<file path="config.mk">
export PLATFORM = ihp-sg13g2
export DESIGN_NAME = ped_crossing
export DESIGN_NICKNAME = d
export VERILOG_FILES = /design/src/rtl/ped_pkg.sv /design/src/rtl/ped_crossing_btn_edge.sv /design/src/rtl/ped_crossing.sv
export SDC_FILE = /design/constraint.sdc
export NUM_CORES = 1
export LEC_CHECK = 0
export ABC_AREA = 1
export BUFFER_PORTS_ARGS = -buffer_cell sg13g2_buf_2
export CAP_MARGIN = 20
export CORE_AREA = 17 17 80 83
export DETAILED_ROUTE_END_ITERATION = 6
export DIE_AREA = 0 0 97 100
export GPL_TIMING_DRIVEN = 0
export PLACE_DENSITY = 0.75
export SYNTH_ARGS = -nofsm -noshare
export SYNTH_HDL_FRONTEND = slang
export SYNTH_SLANG_ARGS = --single-unit
</file>
<file path="constraint.sdc">
create_clock -name clk -period 1.3 [get_ports clk]
set_clock_uncertainty 0.15 [all_clocks]
set_input_delay 0.065 -clock clk [delete_from_list [all_inputs] [get_ports clk]]
set_output_delay 0.065 -clock clk [all_outputs]
set_load 0.05 [all_outputs]
</file>
<file path="src/rtl/ped_pkg.sv">
// Shared types and helpers for the pedestrian crossing controller.
// Optional macro PED_SYNC_EN (see btn_edge) adds a button synchronizer.
package ped_pkg;

    typedef enum logic [1:0] {
        IDLE  = 2'd0,
        WALK  = 2'd1,
        FLASH = 2'd2
    } ped_state_t;

    localparam int MIN_CNT_W = 1;

    // Width needed to hold values 0 .. max_val-1, never narrower than one bit.
    function automatic int cnt_width(input int max_val);
        if (max_val <= 2) begin
            return MIN_CNT_W;
        end
        return $clog2(max_val);
    endfunction

    function automatic logic lamps_one_hot(input logic r, input logic y, input logic g);
        return (r ^ y ^ g) & ~(r & y & g);
    endfunction

endpackage

</file>
<file path="src/rtl/ped_crossing_btn_edge.sv">
// Push-button rising-edge detector producing a one-cycle press pulse.
// With PED_SYNC_EN defined the button first passes a 2-flop synchronizer.
module btn_edge (
    input  logic clk,
    input  logic rst,
    input  logic btn,
    output logic press
);

`ifdef PED_SYNC_EN
    logic sync1_q, sync2_q, prev_q;
    logic sync1_d, sync2_d, prev_d;

    always_comb begin
        sync1_d = btn;
        sync2_d = sync1_q;
        prev_d  = sync2_q;
    end

    always_ff @(posedge clk) begin
        if (rst) begin
            sync1_q <= 1'b0;
            sync2_q <= 1'b0;
            prev_q  <= 1'b0;
        end else begin
            sync1_q <= sync1_d;
            sync2_q <= sync2_d;
            prev_q  <= prev_d;
        end
    end

    assign press = sync2_q & ~prev_q;
`else
    logic prev_q, prev_d;

    always_comb begin
        prev_d = btn;
    end

    always_ff @(posedge clk) begin
        if (rst) begin
            prev_q <= 1'b0;
        end else begin
            prev_q <= prev_d;
        end
    end

    assign press = btn & ~prev_q;
`endif

endmodule

</file>
<file path="src/rtl/ped_crossing.sv">
// Pedestrian crossing controller fed by traffic_light lamps; grants walk at red rise.
// Optional macro PED_SYNC_EN selects a synchronized button input in btn_edge.
module ped_crossing
    import ped_pkg::*;
#(
    parameter int WALK_TIME  = 8,
    parameter int FLASH_TIME = 6,
    parameter int FLASH_DIV  = 2,
    parameter int CNT_W      = 8
) (
    input  logic             clk,
    input  logic             rst,
    input  logic             r,
    input  logic             y,
    input  logic             g,
    input  logic             btn,
    output logic             walk,
    output logic             dont_walk,
    output logic             req_pending,
    output logic [CNT_W-1:0] remain,
    output logic             abort,
    output logic             lamp_err
);

    localparam int DIV_W = cnt_width(FLASH_DIV);
    localparam logic [CNT_W-1:0] WALK_LOAD  = CNT_W'(WALK_TIME - 1);
    localparam logic [CNT_W-1:0] FLASH_LOAD = CNT_W'(FLASH_TIME - 1);
    localparam logic [DIV_W-1:0] DIV_LOAD   = DIV_W'(FLASH_DIV - 1);

    ped_state_t       state_q, state_d;
    logic             walk_q, walk_d;
    logic             dont_walk_q, dont_walk_d;
    logic             req_pending_q, req_pending_d;
    logic [CNT_W-1:0] remain_q, remain_d;
    logic [DIV_W-1:0] div_q, div_d;
    logic             abort_q, abort_d;
    logic             lamp_err_q, lamp_err_d;
    logic             red_dly_q, red_dly_d;

    logic press;
    logic lamps_ok;
    logic red_ok;
    logic red_rise;
    logic enter_walk;

    btn_edge u_btn_edge (
        .clk   (clk),
        .rst   (rst),
        .btn   (btn),
        .press (press)
    );

    always_comb begin
        lamps_ok   = lamps_one_hot(r, y, g);
        red_ok     = r & lamps_ok;
        red_rise   = red_ok & ~red_dly_q;

        state_d     = state_q;
        walk_d      = walk_q;
        dont_walk_d = dont_walk_q;
        remain_d    = remain_q;
        div_d       = div_q;
        abort_d     = 1'b0;
        enter_walk  = 1'b0;

        case (state_q)
            IDLE: begin
                // Only a request already latched before this red rise is served.
                if (red_rise && req_pending_q) begin
                    state_d     = WALK;
                    walk_d      = 1'b1;
                    dont_walk_d = 1'b0;
                    remain_d    = WALK_LOAD;
                    enter_walk  = 1'b1;
                end
            end
            WALK: begin
                if (!red_ok) begin
                    state_d     = IDLE;
                    walk_d      = 1'b0;
                    dont_walk_d = 1'b1;
                    remain_d    = '0;
                    abort_d     = 1'b1;
                end else if (remain_q == '0) begin
                    state_d     = FLASH;
                    walk_d      = 1'b0;
                    dont_walk_d = 1'b1;
                    remain_d    = FLASH_LOAD;
                    div_d       = DIV_LOAD;
                end else begin
                    remain_d = remain_q - CNT_W'(1);
                end
            end
            FLASH: begin
                if (!red_ok) begin
                    state_d     = IDLE;
                    dont_walk_d = 1'b1;
                    remain_d    = '0;
                    abort_d     = 1'b1;
                end else if (remain_q == '0) begin
                    state_d     = IDLE;
                    dont_walk_d = 1'b1;
                end else begin
                    remain_d = remain_q - CNT_W'(1);
                    if (div_q == '0) begin
                        dont_walk_d = ~dont_walk_q;
                        div_d       = DIV_LOAD;
                    end else begin
                        div_d = div_q - DIV_W'(1);
                    end
                end
            end
            default: begin
                state_d     = IDLE;
                walk_d      = 1'b0;
                dont_walk_d = 1'b1;
                remain_d    = '0;
            end
        endcase

        // A fresh press wins over the clear so a coincident press is not lost.
        req_pending_d = press | (req_pending_q & ~enter_walk);
        lamp_err_d    = ~lamps_ok;
        red_dly_d     = red_ok;
    end

    always_ff @(posedge clk) begin
        if (rst) begin
            state_q       <= IDLE;
            walk_q        <= 1'b0;
            dont_walk_q   <= 1'b1;
            req_pending_q <= 1'b0;
            remain_q      <= '0;
            div_q         <= '0;
            abort_q       <= 1'b0;
            lamp_err_q    <= 1'b0;
            red_dly_q     <= 1'b0;
        end else begin
            state_q       <= state_d;
            walk_q        <= walk_d;
            dont_walk_q   <= dont_walk_d;
            req_pending_q <= req_pending_d;
            remain_q      <= remain_d;
            div_q         <= div_d;
            abort_q       <= abort_d;
            lamp_err_q    <= lamp_err_d;
            red_dly_q     <= red_dly_d;
        end
    end

    assign walk        = walk_q;
    assign dont_walk   = dont_walk_q;
    assign req_pending = req_pending_q;
    assign remain      = remain_q;
    assign abort       = abort_q;
    assign lamp_err    = lamp_err_q;

endmodule

</file>
==> results.json, run 1 <==
{
  "cpPeakStageDelay_ns": 0.20,
  "status": "complete, but fails checks",
  "place_inst": 158,
  "core_sq_um": 3770,
  "synth-seq-area-share": 0.512,
  "drive_above_1_share": 0.217,
  "cts.clk_slew.worst_paths_ns": 0.05,
  "drt_iter0_markers": 82,
  "violations": "setup timing",
  "instances_no_fill": 189,
  "p_per_area_nw_per_um2": 465,
  "htree_num_levels": 2,
  "worstSetupPathType": "flip-flop to flip-flop",
  "worst_path_most_repeated_cell": "nand3_1",
  "num-nets-final": 195,
  "critPathCaptureType": "flip-flop",
  "final_cell_mix": "buf_2 (25), inv_1 (21), nor2_1 (18), tiehi (18), nand2_1 (15)",
  "holdPathStages": 6,
  "min_from": "g",
  "ys_seq_elements": 18,
  "place_ws_ns": -0.323,
  "firstDrtPassIters": 4,
  "synth_cells": 122,
  "avgSynthCellArea_sq_um": 14.1,
  "vias": 988,
  "antenna_found_initial": 0,
  "numCtsBuffers": 5,
  "die_w_microns": 97,
  "critPathBufInv": 3,
  "hp-class": "input pin to flip-flop",
  "taps": 0,
  "rrSetupSlack_ns": -0.03,
  "multiInputGateArea_sq_um": 746,
  "avgViaCountPerCell": 5.23,
  "post-route-period-util": 1.02,
  "critPathLaunchType": "flip-flop",
  "critPathTopFamily": "simple AND/OR/NAND/NOR gates",
  "start_util": 0.456,
  "slowest_stage": "dfrbpq_2",
  "metal3WireLength_microns": 1350,
  "pin_count": 19,
  "critical_path.reg2reg.endpoint": "dont_walk",
  "wirelength_metal2_microns": 1870,
  "port_buffers": 18,
  "yosysUniqueCellTypes": 19,
  "layout_min_cycle_time_ns": 1.33,
  "clock_sinks": 18,
  "wl_metal4_microns": 285,
  "cts.path.max_buffers": 2,
  "syn_area_sq_um": 1720,
  "drc": 0,
  "dp.final_hpwl_microns": 2410,
  "grt_use_total": 0.0587,
  "grt_pass1_vias": 1000,
  "p_leak_nw": 97.4,
  "die-area_sq_um": 9700,
  "wl_microns": 3520,
  "relSlewSlack": 0.915,
  "die_y_microns": 100,
  "hold_path_end": "state_q[1]",
  "fanout_violations": 0,
  "rows": 16,
  "rr_startpoint": "remain[1]",
  "regArea_sq_um": 889,
  "cp_max_fo": 4,
  "tightest_slew_ns": 0.213,
  "finalHoldViolations": 0,
  "cts_tree": "built",
  "cp_data_required_time_ns": 1.22,
  "fmax_mhz": 754,
  "worstSkewPairLatency_ns": 0.19,
  "rsz0062_at_grt": "yes",
  "fill_cells": 215,
  "worstPathCellList": "nor2_2, nand3_1, nor3_2, nand3_1, buf_4, buf_2, nand3_1, inv_1, nor2_1, nand2_1, nand3_1",
  "wire_per_inst_microns": 18.6,
  "final_common_cell": "buf_2",
  "finalMaxSlewViolations": 0,
  "n_antenna_cell": 0,
  "cp.arrival_ns": 1.25,
  "cts_root_buf": "buf_2",
  "reg2reg_depth": 11,
  "grt_max_degree": 9,
  "maxCapViolCount": 0,
  "grt_pass1_wl_microns": 5870,
  "setup_viol": 3,
  "irDropWorstVdd_mv": 5.18,
  "globalplace.congestion": 0.473,
  "yosysWarnings": 1,
  "overflow": 0,
  "postRouteAntennaNets": 0,
  "area_growth_syn_to_layout_pct": 38.5,
  "setup_slack_ns": -0.0262
}
[cells by family (layout without fill, tap and decap cells)]
| family | count (synthesis) | count (layout) | synth area share |
|---|---|---|---|
| other cells | 1 | 18 | 0.00422 |
| flops | 18 | 18 | 0.512 |
| buf+inv | 22 | 72 | 0.0706 |
| simple gates | 53 | 53 | 0.249 |
| compound gates | 24 | 24 | 0.131 |
| xor+xnor | 4 | 4 | 0.0337 |
[synthesized netlist by cell type (all sizes together)]
| cell type | count | share of area |
|---|---|---|
| nand2b | 2 | 0.011 |
| dfrbpq | 18 | 0.51 |
| nand3 | 5 | 0.026 |
| a221oi | 1 | 0.0084 |
| nor2 | 21 | 0.091 |
| tiehi | 1 | 0.0042 |
| buf | 1 | 0.0042 |
| a22oi | 1 | 0.0063 |
| nand3b | 1 | 0.0074 |
| nand2 | 16 | 0.067 |
| a21oi | 14 | 0.074 |
| xor2 | 1 | 0.0084 |
| o21ai | 8 | 0.042 |
| nor2b | 4 | 0.021 |
| nor3 | 4 | 0.025 |
| inv | 21 | 0.066 |
| xnor2 | 3 | 0.025 |
[final cells by class]
cell class / count / share of cell area
multi-input cells: 81 / 0.313
flip-flops and latches: 18 / 0.373
inverters: 21 / 0.0495
clock inverters: 2 / 0.00457
plain buffers: 1 / 0.00304
clock buffers: 5 / 0.0190
repair buffers: 43 / 0.183
tie cells: 18 / 0.0548
[sequential cells by signal (all words and copies together), names as in the netlist]
name,count
u_btn_edge.prev_q,1
req_pending,1
dont_walk,1
walk,1
div_q,1
state_q,2
remain,8
abort,1
red_dly_q,1
lamp_err,1
[stage by stage]
step	hold WS (ns)	util	setup TNS (ns)	total power, mW	instance area, sq um
after floorplan	-0.0323	-	-1.22	0.846	1860
after global placement	0.0776	0.536	-2.32	0.871	2020
after detailed placement	0.0836	0.538	-2.74	0.875	2030
after CTS	-0.120	0.615	-0.196	1.10	2320
after global routing	0.0879	0.632	-1.15	1.16	2380
final	0.0887	0.632	-0.0478	1.11	2380
[worst max-delay path by stage]
stage              start   endpoint  cells after the start
3_3_place_gp   remain[0]  remain[7]                      7
2_1_floorplan  remain[0]  remain[4]                      7
4_1_cts        remain[1]  dont_walk                     11
6_report       remain[1]  dont_walk                     11
3_5_place_dp   remain[0]  remain[6]                      7
5_1_grt        remain[1]  dont_walk                     10
[worst register-to-register path, stage delays in order, from the launching register on]
cell and delay, ns:
dfrbpq_2 0.20, nor2_2 0.06, nand3_1 0.11, nor3_2 0.11, nand3_1 0.10, buf_4 0.10, buf_2 0.09, nand3_1 0.08
inv_1 0.05, nor2_1 0.06, nand2_1 0.05, nand3_1 0.04
[layer usage]
layer / part of all wire / global-route usage
Metal5: 0.0040 / 0
Metal4: 0.081 / 0.00533
Metal3: 0.38 / 0.0779
Metal2: 0.53 / 0.166
[power breakdown]
group / switching (mW) / internal, mW / total (mW)
registers: 0.00539 / 0.760 / 0.766
clock network: 0.120 / 0.0810 / 0.201
logic: 0.0824 / 0.0589 / 0.141
[what timing repair did]
item | CTS | global route
pin swaps | 6 | 5
hold buffers | 7 | 2
hold endpoints to repair | 9 | 4
endpoints found under the setup margin | 13 | 12
gates resized for setup | 3 | 5
setup buffers | 14 | 4
(Power assumes the default switching activity.)
==> run 2: changes to the inputs <==
- ABC_AREA: 1 -> 0
- CTS_CLUSTER_SIZE: default -> 8
- MAX_ROUTING_LAYER: default -> Metal4
- PLACE_DENSITY: 0.75 -> 0.81
==> run 2 against run 1 <==
  * The run now ends clean
  * Largest power group unchanged
  * Flip-flop and latch count is the same
  * Worst setup slack gained 0.027 ns
  * Global-route usage grew 2.9 points
  * Clock-buffer cell count grew 1
  * Register-to-register slack gained 0.06 ns
  * Synthesized area grew 11%
  * Largest cell class is now multi-input gates
  * Power grew 0.74%
  * Critical path depth shrank 5
==> results.json, run 2 <==
{
  "wl_metal4_microns": 403,
  "synth.most_common_cell": "dfrbpq_1",
  "synth_top_area_cell": "dfrbpq_1",
  "ys_seq_elements": 18,
  "finalHoldViolations": 0,
  "cts.clk_slew.worst_paths_ns": 0.06,
  "rr_startpoint": "remain[1]",
  "report.power.total_mw": 1.12,
  "cp_data_required_time_ns": 1.22,
  "min_from": "g",
  "firstDrtPassIters": 4,
  "avgSynthCellArea_sq_um": 15.7,
  "setup_viol": 0,
  "num-nets-final": 189,
  "grt_max_degree": 9,
  "synth_common_cells": "dfrbpq_1 (18), nor2_1 (13), o21ai_1 (13)",
  "rrSetupSlack_ns": 0.03,
  "finalSetupTns_ns": 0,
  "status": "finished clean",
  "wl_microns": 4060,
  "setup_slack_ns": 0.00117,
  "synth-seq-area-share": 0.462,
  "synth.top_cells.by_area": "dfrbpq_1 (46%), o21ai_1 (6.2%), nor2_1 (4.9%)",
  "htree_num_levels": 2,
  "cts.path.max_buffers": 2,
  "synth-compound-area-share": 0.146,
  "holdPathStages": 6,
  "cts_tree": "built",
  "die_y_microns": 100,
  "p_per_area_nw_per_um2": 450,
  "grt_pass1_wl_microns": 6310,
  "yosysUniqueCellTypes": 29,
  "cts_root_buf": "buf_2",
  "synth.area.mux_share": 0.0190,
  "worstSetupPathType": "input pin to flip-flop",
  "cp_max_fo": 8,
  "critical_path.reg2reg.endpoint": "remain[5]",
  "pin_count": 19,
  "syn_area_sq_um": 1910,
  "finalMaxSlewViolations": 0,
  "die_w_microns": 97,
  "wire_per_inst_microns": 22.1,
  "synth_top_area_share": 0.462,
  "fanout_violations": 0,
  "drt_iter0_markers": 144,
  "layout_min_cycle_time_ns": 1.30,
  "grt_use_total": 0.0877,
  "final_cell_mix": "buf_2 (26), tiehi (18), buf_1 (16), o21ai_1 (13), nor2_1 (11)",
  "core_sq_um": 3770,
  "n_antenna_cell": 0,
  "dp.final_hpwl_microns": 2780,
  "critPathCaptureType": "flip-flop",
  "cp.arrival_ns": 1.22,
  "grt_pass1_vias": 1019,
  "area_growth_syn_to_layout_pct": 29.7,
  "drc": 0,
  "antenna_found_initial": 0,
  "relSlewSlack": 0.937,
  "final_common_cell": "buf_2",
  "synth_comb_area_leader": "simple AND/OR/NAND/NOR gates",
  "taps": 0,
  "yosysWarnings": 1,
  "metal3WireLength_microns": 1540,
  "tightest_slew_ns": 0.159,
  "synth_top_flop_cell": "dfrbpq_1",
  "synthSimpleGateAreaFrac": 0.272,
  "postRouteAntennaNets": 0,
  "synth_xor_xnor_area_share": 0.0304,
  "overflow": 0,
  "multiInputGateArea_sq_um": 907,
  "port_buffers": 18,
  "start_util": 0.506,
  "numCtsBuffers": 5,
  "place_ws_ns": -0.317,
  "maxCapViolCount": 0,
  "place_area_sq_um": 2250,
  "die-area_sq_um": 9700,
  "post-route-period-util": 0.999,
  "critPathLaunchType": "input pin",
  "irDropWorstVdd_mv": 4.18,
  "clock_sinks": 18,
  "final_area_sq_um": 2480,
  "vias": 1085,
  "rsz0062_at_grt": "yes",
  "wirelength_metal2_microns": 2120,
  "drive_above_1_share": 0.239,
  "reg2reg_depth": 6,
  "p_leak_nw": 93.1,
  "hp-class": "input pin to flip-flop",
  "fill_cells": 202,
  "regArea_sq_um": 896,
  "worstSkewPairLatency_ns": 0.20,
  "avgViaCountPerCell": 5.90,
  "largest_reg_flops": 8,
  "fmax_mhz": 770,
  "hold_path_end": "remain[7]",
  "globalplace.congestion": 0.557,
  "rows": 16,
  "synth_cells": 122
}
-- run 2: routing by layer --
layer	global-route usage	vias up	share of wire
Metal1	-	548	-
Metal2	0.178	472	0.52
Metal3	0.0851	65	0.38
Metal4	0.00107	0	0.099
Metal5	-	-	0
-- run 2: cells by family after synthesis --
kind of cell           count (synthesis)
flip-flops                            18
buffers and inverters                 14
AO/OA/AOI/OAI                         27
XOR/XNOR                               4
AND/OR/NAND/NOR                       56
multiplexers                           2
other                                  1
-- run 2: report_power, final --
| group | internal [mW] | switching [mW] |
|---|---|---|
| Clock | 0.0897 | 0.132 |
| Combinational | 0.0580 | 0.0736 |
| Sequential | 0.756 | 0.00658 |
| Total | 0.904 | 0.212 |
-- run 2: worst max-delay path, cell delays in order --
cell           delay (ns)
dlygate4sd3_1        0.34
buf_2                0.11
nand2_2              0.12
or4_1                0.30
o21ai_1              0.13
a21o_1               0.14
-- run 2: metrics by stage --
step	cells	utilization	hold slack, ns
6_report	184	0.657	0.118
5_1_grt	184	0.657	0.135
4_1_cts	179	0.647	0.0970
3_5_place_dp	162	0.595	0.0830
3_3_place_gp	157	0.586	0.0813
2_1_floorplan	139	-	0.00513
-- run 2: timing repair --
item                       CTS  global route
gates resized for setup      8             8
hold endpoints to repair     9             0
pin swaps                    8            11
hold buffers                 5             0
setup endpoints to repair   12            12
setup buffers                7             6
-- run 2: final cells by class --
type                       instances  area share
clock inverter                     2     0.00439
inverter                           7      0.0154
sequential                        18       0.362
multi-input combinational         89       0.366
timing repair buffer              40       0.167
clock buffer                       6      0.0212
tie                               18      0.0527
buffer                             4      0.0117
-- run 2: worst max path at each step --
stage | start | end | cells after the start
global placement | state_q[0] | remain[1] | 5
floorplan | remain[6] | remain[5] | 7
finish | r | remain[5] | 6
CTS | remain[0] | remain[5] | 7
global route | r | remain[5] | 6
detailed placement | remain[0] | remain[5] | 10
==> run 3: changes to the inputs <==
- CORE_AREA: 17 17 80 83 -> default
- CORE_MARGIN: default -> 17
- CORE_UTILIZATION: default -> 51
- DIE_AREA: 0 0 97 100 -> default
- PLACE_DENSITY: 0.81 -> 0.83
- SYNTH_HIERARCHICAL: default -> 1
==> run 3 against run 2 <==
  * Wire length up 2.8%
  * Highest routed layer unchanged
  * Via count up 2.9%
  * First-iteration DRC count down 33%
  * Die area down 4.4%
  * Sequential power about the same
  * Combinational power about the same
==> results.json, run 3 <==
{
  "critPathLaunchType": "input pin",
  "grt_util_metal3": 0.0917,
  "globalplace.congestion": 0.581,
  "grt_pass1_vias": 1062,
  "min_from": "y",
  "drive_above_1_share": 0.244,
  "use_metal4": 0,
  "cts_root_buf": "buf_2",
  "metal3WireLength_microns": 1680,
  "final_common_cell": "buf_2",
  "rrSetupSlack_ns": 0.04,
  "rsz0062_at_grt": "yes",
  "post-route-period-util": 0.981,
  "synth.most_common_cell": "nor2_1",
  "cp_data_required_time_ns": 1.22,
  "drc": 0,
  "grt_use_total": 0.0931,
  "p_per_area_nw_per_um2": 429,
  "area_growth_syn_to_layout_pct": 31.0,
  "setup_viol": 0,
  "largest_reg_flops": 8,
  "syn_area_sq_um": 1980,
  "slowest_stage": "dlygate4sd3_1",
  "die-area_sq_um": 9270,
  "hold_path_end": "lamp_err",
  "finalHoldViolations": 0,
  "antenna_found_initial": 0,
  "clock_sinks": 18,
  "numCtsBuffers": 5,
  "n_antenna_cell": 0,
  "cts.clk_slew.worst_paths_ns": 0.06,
  "yosysUniqueCellTypes": 30,
  "grt_max_degree": 9,
  "final_cell_mix": "buf_2 (24), nor2_1 (19), tiehi (18), buf_1 (17), dfrbpq_1 (12)",
  "critical_path.reg2reg.endpoint": "remain[3]",
  "synth_common_cells": "nor2_1 (19), dfrbpq_1 (18), nor3_1 (12)",
  "synth_top_area_cell": "dfrbpq_1",
  "fanout_violations": 0,
  "synth-seq-area-share": 0.445,
  "tightest_slew_ns": 0.202,
  "yosysWarnings": 4,
  "relSlewSlack": 0.920,
  "worstSkewPairLatency_ns": 0.20,
  "avgViaCountPerCell": 5.67,
  "use_metal2": 0.188,
  "pin_count": 19,
  "fin_util": 0.739,
  "status": "finished clean",
  "synth_top_flop_cell": "dfrbpq_1",
  "wire_per_inst_microns": 21.2,
  "worstPathCellList": "dlygate4sd3_1, buf_8, nand4_1, a22oi_1, buf_4, nor2_1, nor4_2",
  "vias": 1117,
  "port_buffers": 18,
  "rows": 15,
  "start_util": 0.564,
  "overflow": 0,
  "maxCapViolCount": 0,
  "top_usage_layer": "Metal2",
  "synth_top_area_share": 0.445,
  "worstSetupPathType": "input pin to flip-flop",
  "irDropWorstVdd_mv": 5.83,
  "rr_startpoint": "remain[2]",
  "synth.top_cells.by_area": "dfrbpq_1 (45%), nor2_1 (7.0%), nor3_1 (5.5%)",
  "ys_seq_elements": 18,
  "postRouteAntennaNets": 0,
  "wirelength_metal2_microns": 2260,
  "cp.arrival_ns": 1.19,
  "cts.path.max_buffers": 2,
  "reg2reg_depth": 7,
  "holdPathStages": 5,
  "firstDrtPassIters": 4,
  "hp-class": "input pin to flip-flop",
  "p_leak_nw": 71.3,
  "die_y_microns": 96.3,
  "critPathCaptureType": "flip-flop",
  "drt_iter0_markers": 96,
  "num-nets-final": 202,
  "cts_tree": "built",
  "finalMaxSlewViolations": 0,
  "fill_cells": 177,
  "cpPeakStageDelay_ns": 0.37,
  "wl_metal4_microns": 225,
  "htree_num_levels": 2,
  "avgSynthCellArea_sq_um": 14.8,
  "grt_pass1_wl_microns": 6570,
  "wl_microns": 4170,
  "synth_cells": 134,
  "taps": 0,
  "cp_max_fo": 8,
  "core_sq_um": 3510,
  "dp.final_hpwl_microns": 2980,
  "layout_min_cycle_time_ns": 1.28,
  "die_w_microns": 96.3,
  "timing.hold.ws_ns": 0.0117,
  "fmax_mhz": 784
}
run 3: changes by cell type after synthesis, sizes merged, moves of 2 or more:
cell / change
o21ai: -3
xnor2: -2
nor2: +6
nand4: -2
nor4: +2
mux2: -2
nand2b: +5
nor2b: +3
a221oi: -3
nor3: +5
and2: -5
or4: -3
or2: +2
a21oi: +8
run 3: area by class of cell:
| type | instances | area (sq um) | area share |
|---|---|---|---|
| plain buffers | 6 | 76.2 | 0.0294 |
| clock buffers | 6 | 52.6 | 0.0203 |
| clock inverters | 2 | 10.9 | 0.00420 |
| inverters | 7 | 38.1 | 0.0147 |
| multi-input cells | 101 | 998 | 0.385 |
| flip-flops and latches | 18 | 893 | 0.344 |
| tie cells | 18 | 131 | 0.0504 |
| repair buffers | 39 | 394 | 0.152 |
run 3: worst max-delay path by stage:
stage	cells after the start	slack [ns]	from	endpoint
2_1_floorplan	7	0.0005	remain[2]	remain[6]
3_3_place_gp	7	0.06	remain[5]	remain[3]
3_5_place_dp	8	-0.04	state_q[0]	remain[3]
4_1_cts	7	0.001	remain[5]	remain[7]
5_1_grt	7	-0.03	remain[2]	remain[7]
6_report	7	0.02	r	remain[1]
run 3: cells by family (layout without fill, tap and decap cells):
family,Yosys count,count (layout),share of synthesized area
other,2,18,0.00733
AO/OA/AOI/OAI,29,29,0.145
flip-flops,18,18,0.445
AND/OR/NAND/NOR,70,70,0.330
buffers and inverters,13,60,0.0577
XOR/XNOR,2,2,0.0147
run 3: power breakdown:
group	internal, mW	switching [mW]
logic	0.0541	0.0757
clock network	0.0895	0.131
registers	0.756	0.00573
total	0.900	0.213
run 3: worst max-delay path: cells and delay by family:
| family | cells | cell delay [ns] |
|---|---|---|
| AO/OA/AOI/OAI | 1 | 0.14 |
| buffers and inverters | 3 | 0.61 |
| AND/OR/NAND/NOR | 3 | 0.38 |
run 3: stage by stage:
stage / TNS (ns) / setup slack (ns) / power (mW) / instances / cell area (sq um)
6_report: 0 / 0.0242 / 1.11 / 197 / 2590
5_1_grt: -0.115 / -0.0303 / 1.16 / 197 / 2590
4_1_cts: 0 / 0.00148 / 1.10 / 184 / 2440
3_5_place_dp: -0.128 / -0.0389 / 0.876 / 171 / 2280
3_3_place_gp: 0 / 0.0589 / 0.871 / 168 / 2260
2_1_floorplan: 0 / 0.000544 / 0.845 / 150 / 2100
run 3: routing by layer:
metal	share of wire	vias up
Metal4	0.054	0
Metal3	0.40	52
Metal1	-	577
Metal2	0.54	488
Metal5	0	-
run 3: timing repair:
item,in CTS,in global routing
hold buffers,5,0
hold endpoints to repair,6,0
endpoints found under the setup margin,7,9
setup buffers,0,13
pin swaps,1,12
resized for setup,2,13
